## config.mk

```make
export PLATFORM = asap7
export DESIGN_NAME = barrel_shifter_right_pipe_flat
export DESIGN_NICKNAME = d
export VERILOG_FILES = /design/src/rtl/barrel_shifter_right_pipe_if.sv /design/src/rtl/barrel_shifter_right_pipe.sv /design/src/flat_wrapper.sv
export SDC_FILE = /design/constraint.sdc
export NUM_CORES = 1
export LEC_CHECK = 0
export ABC_AREA = 1
export BUFFER_PORTS_ARGS = -buffer_cell BUFx2_ASAP7_75t_R
export CORE_ASPECT_RATIO = 1.25
export CORE_MARGIN = 1.2
export CORE_UTILIZATION = 59
export CORNER = BC
export CTS_BUF_LIST = BUFx16f_ASAP7_75t_R
export CTS_CLUSTER_SIZE = 14
export DETAILED_ROUTE_END_ITERATION = 10
export PLACE_DENSITY_LB_ADDON = 0.12
export SYNTH_ARGS = -nofsm -noshare
export SYNTH_HDL_FRONTEND = slang
export SYNTH_SLANG_ARGS = --single-unit
```

## constraint.sdc

```tcl
# times in ps, capacitances in fF
create_clock -name clk -period 210 [get_ports clk]
set_input_delay 21 -clock clk [delete_from_list [all_inputs] [get_ports clk]]
set_output_delay 21 -clock clk [all_outputs]
set_load 1 [all_outputs]
```

## src/rtl/barrel_shifter_right_pipe_if.sv

```systemverilog
// Handshake bundle for the pipelined right barrel shifter.
// master: producer/consumer side (execute stage); slave: the shifter itself.
interface barrel_shifter_right_pipe_if #(
    parameter int unsigned WIDTH = 64,
    parameter int unsigned SHW   = 6
);
    // Operand side
    logic             in_valid;
    logic             in_ready;
    logic [WIDTH-1:0] in_data;
    logic [SHW-1:0]   in_shift;
    logic             in_arith;
    logic             in_rot;

    // Result side
    logic             out_valid;
    logic             out_ready;
    logic [WIDTH-1:0] out_data;

    modport master (
        output in_valid,
        output in_data,
        output in_shift,
        output in_arith,
        output in_rot,
        input  in_ready,
        input  out_valid,
        input  out_data,
        output out_ready
    );

    modport slave (
        input  in_valid,
        input  in_data,
        input  in_shift,
        input  in_arith,
        input  in_rot,
        output in_ready,
        output out_valid,
        output out_data,
        input  out_ready
    );
endinterface

```

## src/rtl/barrel_shifter_right_pipe.sv

```systemverilog
// Pipelined right barrel shifter (SRL / SRA, optional ROR).
// An input capture register is followed by SHW shift stages; stage k resolves
// shift bit k, so a result appears SHW cycles after the accepting edge.
// Optional feature: define ROTATE_EN to enable rotate-right on in_rot = 1.
// Any stall freezes the whole pipe (no bubble compression).
module barrel_shifter_right_pipe #(
    parameter int unsigned WIDTH = 64,
    parameter int unsigned SHW   = 6
) (
    input logic                         clk,
    input logic                         rst,
    barrel_shifter_right_pipe_if.slave  shf_io
);

    if (SHW != $clog2(WIDTH)) begin : g_bad_param
        $error("SHW must equal log2(WIDTH)");
    end

    // Right shift by amt with a fill bit, or rotate when rot is set.
    function automatic logic [WIDTH-1:0] shr_stage(
        input logic [WIDTH-1:0] d,
        input logic             fill,
        input logic             rot,
        input int unsigned      amt
    );
        logic [WIDTH-1:0] shr;
        logic [WIDTH-1:0] fill_mask;
        shr       = d >> amt;
        fill_mask = ~({WIDTH{1'b1}} >> amt);
        if (rot) begin
            shr_stage = shr | (d << (WIDTH - amt));
        end else begin
            shr_stage = shr | (fill ? fill_mask : '0);
        end
    endfunction

    logic stall;

    // Index 0 is the capture register, index SHW is the output register.
    logic [SHW:0]     valid_q, valid_d;
    logic [WIDTH-1:0] data_q  [SHW+1];
    logic [WIDTH-1:0] data_d  [SHW+1];

    // Sideband travels with each operand through stages 0..SHW-1.
    logic [SHW-1:0]   shift_q [SHW];
    logic [SHW-1:0]   shift_d [SHW];
    logic [SHW-1:0]   arith_q, arith_d;
    logic [SHW-1:0]   fill_q,  fill_d;
`ifdef ROTATE_EN
    logic [SHW-1:0]   rot_q,   rot_d;
`endif

    assign stall            = shf_io.out_valid & ~shf_io.out_ready;
    assign shf_io.in_ready  = ~stall;
    assign shf_io.out_valid = valid_q[SHW];
    assign shf_io.out_data  = data_q[SHW];

    // Capture: fill bit is frozen here from the original sign bit.
    always_comb begin
        valid_d[0] = shf_io.in_valid & shf_io.in_ready;
        data_d[0]  = shf_io.in_data;
        shift_d[0] = shf_io.in_shift;
        arith_d[0] = shf_io.in_arith;
        fill_d[0]  = shf_io.in_arith & shf_io.in_data[WIDTH-1];
`ifdef ROTATE_EN
        rot_d[0]   = shf_io.in_rot;
`endif
    end

    // Sideband moves one stage per cycle alongside the data.
    always_comb begin
        for (int k = 1; k < int'(SHW); k++) begin
            shift_d[k] = shift_q[k-1];
            arith_d[k] = arith_q[k-1];
            fill_d[k]  = fill_q[k-1];
`ifdef ROTATE_EN
            rot_d[k]   = rot_q[k-1];
`endif
        end
    end

    // Stage k applies a 2^k shift when its registered shift bit is set.
    always_comb begin
        for (int k = 0; k < int'(SHW); k++) begin
            valid_d[k+1] = valid_q[k];
            if (shift_q[k][k]) begin
`ifdef ROTATE_EN
                data_d[k+1] = shr_stage(data_q[k], arith_q[k] & fill_q[k], rot_q[k],
                                        32'd1 << k);
`else
                data_d[k+1] = shr_stage(data_q[k], arith_q[k] & fill_q[k], 1'b0,
                                        32'd1 << k);
`endif
            end else begin
                data_d[k+1] = data_q[k];
            end
        end
    end

    // Already-resolved shift bits and the ignored rotate input feed nothing.
    logic unused_sideband;
    always_comb begin
        unused_sideband = 1'b0;
        for (int k = 0; k < int'(SHW); k++) begin
            unused_sideband = unused_sideband ^ (^shift_q[k]);
        end
`ifndef ROTATE_EN
        unused_sideband = unused_sideband ^ shf_io.in_rot;
`endif
    end

    // Pipe register: synchronous flush on reset, full hold while stalled.
    always_ff @(posedge clk) begin
        if (rst) begin
            valid_q <= '0;
            arith_q <= '0;
            fill_q  <= '0;
`ifdef ROTATE_EN
            rot_q   <= '0;
`endif
            for (int k = 0; k <= int'(SHW); k++) begin
                data_q[k] <= '0;
            end
            for (int k = 0; k < int'(SHW); k++) begin
                shift_q[k] <= '0;
            end
        end else if (!stall) begin
            valid_q <= valid_d;
            arith_q <= arith_d;
            fill_q  <= fill_d;
`ifdef ROTATE_EN
            rot_q   <= rot_d;
`endif
            for (int k = 0; k <= int'(SHW); k++) begin
                data_q[k] <= data_d[k];
            end
            for (int k = 0; k < int'(SHW); k++) begin
                shift_q[k] <= shift_d[k];
            end
        end
    end

endmodule
```

## src/flat_wrapper.sv

```systemverilog
// flat-port wrapper written by rule: the top's interface ports become plain ports
module barrel_shifter_right_pipe_flat 
#(
    parameter int unsigned WIDTH = 64,
    parameter int unsigned SHW   = 6
)
  (clk, rst, shf_io_in_valid, shf_io_in_data, shf_io_in_shift, shf_io_in_arith, shf_io_in_rot, shf_io_in_ready, shf_io_out_valid, shf_io_out_data, shf_io_out_ready);
  barrel_shifter_right_pipe_if #(.WIDTH(WIDTH), .SHW(SHW)) shf_io_i ();
  input logic clk;
  input logic rst;
  input wire logic [$bits(shf_io_i.in_valid)-1:0] shf_io_in_valid;
  input wire logic [$bits(shf_io_i.in_data)-1:0] shf_io_in_data;
  input wire logic [$bits(shf_io_i.in_shift)-1:0] shf_io_in_shift;
  input wire logic [$bits(shf_io_i.in_arith)-1:0] shf_io_in_arith;
  input wire logic [$bits(shf_io_i.in_rot)-1:0] shf_io_in_rot;
  output wire logic [$bits(shf_io_i.in_ready)-1:0] shf_io_in_ready;
  output wire logic [$bits(shf_io_i.out_valid)-1:0] shf_io_out_valid;
  output wire logic [$bits(shf_io_i.out_data)-1:0] shf_io_out_data;
  input wire logic [$bits(shf_io_i.out_ready)-1:0] shf_io_out_ready;
  assign shf_io_i.in_valid = shf_io_in_valid;
  assign shf_io_i.in_data = shf_io_in_data;
  assign shf_io_i.in_shift = shf_io_in_shift;
  assign shf_io_i.in_arith = shf_io_in_arith;
  assign shf_io_i.in_rot = shf_io_in_rot;
  assign shf_io_in_ready = shf_io_i.in_ready;
  assign shf_io_out_valid = shf_io_i.out_valid;
  assign shf_io_out_data = shf_io_i.out_data;
  assign shf_io_i.out_ready = shf_io_out_ready;
  barrel_shifter_right_pipe #(.WIDTH(WIDTH), .SHW(SHW)) u_core (.clk(clk), .rst(rst), .shf_io(shf_io_i));
endmodule
```

=== After elaboration in Yosys (flattened, before gate mapping) ===
Memories as Yosys holds them, arrays and structs flattened.
Index checks and enable logic that the tools add are counted.

* Flip-flop bits (word level): 19
* Bits in writable memories: 484
* Output and inout port bits: 66
* Memories kept: 2

{| class="wikitable"
|+ Memories
! name !! words !! width !! rd ports !! clocked after memory_dff !! write ports !! RTL line !! source
|-
| u_core.data_q || 7 || 64 || 7 || 0 || 7 || barrel_shifter_right_pipe.sv:41 || <nowiki>logic [WIDTH-1:0] data_q [SHW+1];</nowiki>
|-
| u_core.shift_q || 6 || 6 || 6 || 0 || 6 || barrel_shifter_right_pipe.sv:45 || <nowiki>logic [SHW-1:0] shift_q [SHW];</nowiki>
|}

* Mux-type cells: 30
* Bitwise logic cells: 30

{| class="wikitable"
|+ Operators with widths
! operator !! number
|-
| $mux 64 || 19
|-
| $or 32x64->64 || 1
|-
| $or 48x64->64 || 1
|-
| $or 56x64->64 || 1
|-
| $or 60x64->64 || 1
|-
| $or 62x64->64 || 1
|-
| $or 63x64->64 || 1
|-
| $mux 6 || 6
|-
| $or 1x1->1 || 13
|-
| $and 1x1->1 || 9
|-
| $mux 1 || 5
|-
| $not 1->1 || 2
|}

=== Depth between registers and ports, before layout ===
Gate-level depths: netlist of the first run.

* Depth in word-level cells: 6
* Gate-level depth with buffers: 6
* Depth with buffers taken out: 4

=== Worst setup path after synthesis of the first run ===
OpenSTA, ideal clock, no wires.

* Kind: register to register
* Start: register u_core.valid_q[6]
* End: memory u_core.data_q[5][62] (netlist: u_core.data_q[2][126])
* Setup time: 11.2 ps
* Arrival time: 152.5 ps
* Setup slack: 46.3 ps
* Stages on the path, launching flop included: 7
* Buffers on the path: 3
* Cells stage by stage: DFFHQNx1 > NOR2x1 > BUFx3 > BUFx3 > BUFx2 > NAND3x1 > OAI21x1

{| class="wikitable"
|+ RTL lines
! item !! RTL line !! source
|-
| start: declaration || barrel_shifter_right_pipe.sv:40 || <nowiki>logic [SHW:0] valid_q, valid_d;</nowiki>
|-
| start signal: assignment || barrel_shifter_right_pipe.sv:128 || <nowiki>valid_q <= valid_d;</nowiki>
|-
| end: declaration || barrel_shifter_right_pipe.sv:41 ||
|}

=== Worst setup path after layout of the first run ===
* Start: register u_core.valid_q[6]
* End: register u_core.valid_q[0]

* Word-level cells in the longest chain between the ends: 3

{| class="wikitable"
|+ Ends and longest elaborated chain
! item !! RTL line !! source
|-
| $and 1x1->1 * || barrel_shifter_right_pipe.sv:53 || <nowiki>assign stall = shf_io.out_valid & ~shf_io.out_ready;</nowiki>
|-
| $not 1->1 || barrel_shifter_right_pipe.sv:54 || <nowiki>assign shf_io.in_ready = ~stall;</nowiki>
|-
| $and 1x1->1 || barrel_shifter_right_pipe.sv:60 || <nowiki>valid_d[0] = shf_io.in_valid & shf_io.in_ready;</nowiki>
|}

Every way passes the cells marked *; elsewhere a longest branch is shown, timed or not.
A chain may end at the register's enable or synchronous reset.

==> results.ini, run 1 <==
[placed_design]
hpwl_mm=4.99
gp_congestion=0.568
port_buffers=140

[sta]
rsz0062_at_grt=false
setup_violations=0
fmax_ghz=4.97
fin_crit_sh=0.959
hold_violations=0
relSlewSlack=0.705
period_needed_ps=201
whs_ps=6.81
worst_pin_slew_ps=94.4
finalSetupTns_ps=0
skew_ps=7.68
slew_viol_final=0

[cells_and_area]
nets=3339
regArea_um2=142
utilization=0.670
final_cell_mix=OAI21x1, DFFHQNx1, INVx1
area_growth_pct=12.0
final_common_cell=OAI21x1
fill_cells=3199
n_antenna_cell=0
drive_gt1_frac=0.176
multi_input_area_um2=207

[power]
power.share.clock=0.390
p_seq_frac=0.478
power.internal_mw=5.88
vdd_drop_max_uv=8250
p_sw_mw=2.11
p_sw_frac=0.264
combPwrFrac=0.132
p_leak_nw=263
p_per_area_nw_per_um2=18400

[worst_setup_path]
critPathLaunchType=register
crit_chain=INVx2 -> AOI21x1 -> BUFx4 -> BUFx3 -> NAND2x1 -> BUFx2 -> OAI21x1
ff2ff_path_depth=7
worst-setup-path-type=register to register
cp_max_fo=18
critPathSlowestCell=BUFx4
cp.required_ps=259
crit_path_end_kind=register
arrival_ps=250
max_stage_delay_ps=43

[floorplan]
die_area_um2=786
die_y_um=31.0
die_x_um=25.3
initial_core_util=0.598
core_um2=648
num_io_pins=142
rows=105

[hold_path]
hold_path.class=input port to register
min_delay_path_depth=6

[clock_tree]
cts_tree=built
clock_latency_ps=63
numCtsBuffers=40
numClockSinks=488
cts.reportedPaths.clkPinSlew_ps=12
clockBufferDepth=3
cts-htree-levels=2
cts-root-buf=BUFx16f

[synthesis]
synthDistinctLibCells=12
postSynthCellCount=2936
synth_warnings=3
yosysSeqAreaShare=0.367
synth_seq_cells=488
synthesis.area_um2=387
synth_nets=3012
synth.avg_cell_area_um2=0.132

[detailed_routing]
remaining_drc_errors=0
dr_wl_m3_mm=3.65
m2_length_mm=2.71
avgRoutedWirePerCell_um=1.96
firstDrtPassIters=6
highest_layer=M5
wl_mm=6.85
viasPerCell=6.82
ant_nets=0
vias=23800
initialDrtViolationCount=466
dr_wl_m4_um=334

[global_routing]
grt_max_degree=39
grt-ovfl-total=0
grt_pass1_vias=22500
grt_pass1_wl_mm=11.2
grtUsageTotal=0.106

[flow_run]
cap_violations=0

[run_status]
status=finished, final reports clean

-- metrics by stage --
stage / area, µm² / worst slack [ps] / instances / power, mW
3_3_place_gp: 402 / 22.2 / 3204 / 4.85
2_1_floorplan: 387 / 46.3 / 2936 / 4.71
4_1_cts: 433 / 11.9 / 3491 / 8.01
6_report: 434 / 8.66 / 3495 / 7.98
5_1_grt: 434 / 2.48 / 3495 / 8.18
3_5_place_dp: 402 / 20.0 / 3204 / 4.86
-- power groups by stage --
stage | Clock (mW) | Sequential, mW | Combinational, mW
after floorplan | 0 | 3.89 | 0.820
after global placement | 0 | 3.91 | 0.945
after detailed placement | 0 | 3.91 | 0.954
after CTS | 3.14 | 3.82 | 1.05
after global routing | 3.25 | 3.82 | 1.11
final | 3.11 | 3.82 | 1.05
-- cells by family (layout without fill, tap and decap cells) --
logic type | after synthesis | count (layout) | synth area share
and+or+nand+nor | 881 | 881 | 0.271
AOI/OAI and AO/OA | 873 | 873 | 0.263
DFF | 488 | 488 | 0.367
buffers and inverters | 694 | 1043 | 0.0986
-- flip-flops by register name (all words and copies together) (netlist names) --
signal          count
u_core.shift_q     21
u_core.fill_q       6
u_core.data_q     448
u_core.arith_q      6
u_core.valid_q      7
-- worst max-delay path: cells and delay by family, from the launching register on --
kind	cells	cell delay [ps]
AOI/OAI and AO/OA	2	30
buffers and inverters	4	102
DFF	1	42
and+or+nand+nor	1	8
-- metal layers --
metal	track usage	up-vias
M1	-	10000
M2	0.246	13000
M3	0.228	651
M4	0.0185	117
M5	0.0182	0
M6	0	0
M7	0	-
-- cell type report --
cell class              count  area share
clock buffers              41      0.0303
clock inverters            23     0.00235
inverters                 456      0.0464
multi-input cells        1754       0.477
flip-flops and latches    488       0.328
well taps                 210      0.0141
repair buffers            523       0.101
-- final timing paths --
path | startpoint | endpoint | slack (ps)
worst max-delay path | u_core.valid_q[6] | u_core.valid_q[0] | 9
worst min-delay path | shf_io_in_data[10] | u_core.data_q[0][10] | 7
worst min register to register | u_core.shift_q[0][10] | u_core.shift_q[0][10] | 35
worst max register to register | u_core.valid_q[6] | u_core.valid_q[0] | 9
-- what timing repair did --
action,in CTS,in global routing
resized for setup,0,12
setup endpoints to repair,0,76
setup buffers,0,1
hold endpoints to repair,76,0
hold buffers,223,0
-- synth_stat cells --
library cell / count / area, µm²
AOI21x1: 97 / 11.3
INVx2: 4 / 0.233
DFFHQNx1: 488 / 142
BUFx2: 183 / 13.3
AND2x2: 1 / 0.0875
OAI21x1: 776 / 90.5
NOR2x1: 99 / 8.66
BUFx4f: 2 / 0.233
INVx1: 452 / 19.8
BUFx3: 53 / 4.64
NAND2x1: 397 / 34.7
NAND3x1: 384 / 61.6
No activity file was read; power rests on OpenSTA's default activity.
==> run 2: changes to the inputs <==
--- a/config.mk
+++ b/config.mk
@@ -9,7 +9,7 @@
 export BUFFER_PORTS_ARGS = -buffer_cell BUFx2_ASAP7_75t_R
 export CORE_ASPECT_RATIO = 1.25
 export CORE_MARGIN = 1.2
-export CORE_UTILIZATION = 59
+export CORE_UTILIZATION = 60
 export CORNER = BC
 export CTS_BUF_LIST = BUFx16f_ASAP7_75t_R
 export CTS_CLUSTER_SIZE = 14
==> results.ini, run 2 (synthesized netlist as in run 1, its figures left out) <==
[flow_run]
cap_violations=0  ; unchanged

[cells_and_area]
n_antenna_cell=0  ; unchanged
regMostFlops=u_core.data_q
area_growth_pct=11.9  ; about the same
nets=3336  ; -0.090%
largest_reg_flops=448  ; unchanged
top_regs=u_core.data_q (448), u_core.shift_q (21), u_core.valid_q (7)
final_common_cell=OAI21x1
final_cell_mix=OAI21x1, DFFHQNx1, INVx1
utilization=0.681  ; +0.0109
drive_gt1_frac=0.176  ; -0.000378

[power]
vdd_drop_max_uv=9750  ; +18%
p_leak_nw=263  ; +0.14%
p_per_area_nw_per_um2=18400  ; about the same
power_mw=7.97  ; -0.14%

[sta]
rsz0062_at_grt=true
setup_violations=3  ; +3
hold_violations=0  ; unchanged
fin_crit_sh=1.01  ; +0.0501
worst_pin_slew_ps=161  ; +67.0 ps
period_needed_ps=212  ; +10.5 ps
slew_viol_final=0  ; unchanged
layout_setup_ws_ps=-1.86  ; -10.5 ps
relSlewSlack=0.496  ; -0.209
skew_ps=6.91  ; -0.765 ps
fmax_ghz=4.72  ; -5.0%
whs_ps=5.31  ; -1.51 ps

[run_status]
violations=setup timing
status=complete, but fails checks

[clock_tree]
numCtsBuffers=40  ; unchanged
clock_latency_ps=63  ; about the same
clockBufferDepth=3  ; unchanged
cts_tree=built
cts.reportedPaths.clkPinSlew_ps=10  ; about the same
cts-root-buf=BUFx16f
numClockSinks=488  ; unchanged
cts-htree-levels=2  ; unchanged

[worst_setup_path]
r2r-end=u_core.data_q[3][59]
critPathLaunchType=register
r2r-start=u_core.valid_q[6]
cp.required_ps=264  ; +6 ps
rrSetupSlack_ps=-2  ; -11 ps
ff2ff_path_depth=5  ; -2
crit_path_end_kind=register
arrival_ps=266  ; +16 ps
cp_max_fo=45  ; +27
worst-setup-path-type=register to register

[hold_path]
holdPathEnd=u_core.valid_q[0]
hold_start=shf_io_in_valid
hold_path.class=input port to register
min_delay_path_depth=5  ; -1

[global_routing]
grtUsageTotal=0.109  ; +0.00279
grt_max_degree=47  ; +21%
grt_pass1_wl_mm=11.4  ; +2.4%
grt-ovfl-total=0  ; unchanged
grt_pass1_vias=22900  ; +1.7%

[floorplan]
num_io_pins=142  ; unchanged
die_area_um2=774  ; -1.5%
core_um2=637  ; -1.7%
initial_core_util=0.608  ; +0.0101
rows=104  ; -0.95%
die_x_um=25.1  ; -0.76%
die_y_um=30.8  ; -0.77%

[detailed_routing]
dr_wl_m4_um=349  ; +4.5%
firstDrtPassIters=6  ; unchanged
avgRoutedWirePerCell_um=1.98  ; +0.78%
vias=24000  ; +0.60%
wl_mm=6.88  ; +0.44%
viasPerCell=6.89  ; +0.94%
ant_nets=0  ; unchanged
remaining_drc_errors=0  ; unchanged
initialDrtViolationCount=487  ; +4.5%
dr_wl_m3_mm=3.68  ; +0.90%
m2_length_mm=2.72  ; +0.15%

[placed_design]
gp_congestion=0.586  ; +3.2%
dpl_worst_slack_ps=22.9  ; +2.91 ps
hpwl_mm=4.92  ; -1.3%
port_buffers=140  ; unchanged

## run 2: final cells by class
type	instances	area, µm²
clock buffer	41	13.2
timing repair buffer	520	43.9
fill	3177	203
tap	208	6.07
clock inverter	16	0.714
multi-input combinational	1754	207
sequential	488	142
inverter	456	20.1
## run 2: worst max path at each step
| stage | to | startpoint |
|---|---|---|
| global placement | u_core.data_q[2][44] | u_core.valid_q[6] |
| finish | u_core.data_q[3][59] | u_core.valid_q[6] |
| global route | u_core.data_q[0][3] | u_core.valid_q[6] |
| floorplan | u_core.data_q[2][126] | u_core.valid_q[6] |
| detailed placement | u_core.data_q[2][63] | u_core.valid_q[6] |
| CTS | u_core.data_q[0][3] | u_core.valid_q[6] |
## run 2: what timing repair did
| action | CTS | global route |
|---|---|---|
| setup buffers | 1 | 0 |
| endpoints found under the hold margin | 76 | 0 |
| resized for setup | 0 | 2 |
| endpoints found under the setup margin | 1 | 13 |
| pin swaps | 1 | 0 |
| hold buffers | 238 | 0 |
## run 2: power breakdown
part           internal, mW  switching (mW)  total (mW)
Combinational         0.385           0.667        1.05
Clock                  1.78            1.32        3.10
Sequential             3.70           0.117        3.82
## run 2: per-stage QoR
| stage | instance area (µm²) | setup TNS, ps | cells |
|---|---|---|---|
| finish | 433 | -3.17 | 3483 |
| global route | 433 | -3.62 | 3483 |
| CTS | 433 | 0 | 3483 |
| detailed placement | 402 | 0 | 3187 |
| global placement | 402 | 0 | 3187 |
| floorplan | 387 | 0 | 2936 |
## run 2: worst max-delay path, stage by stage (launching register included)
cell and delay [ps]:
DFFHQNx1 47, NOR2x2 12, BUFx3 22, BUFx6f 28, NAND3x1 36, OAI21x1 12
## run 2: routing by layer
layer | track usage | part of all wire
M6 | 0 | 0
M7 | 0 | 0
M2 | 0.250 | 0.39
M5 | 0.0166 | 0.019
M3 | 0.238 | 0.53
M4 | 0.0179 | 0.051
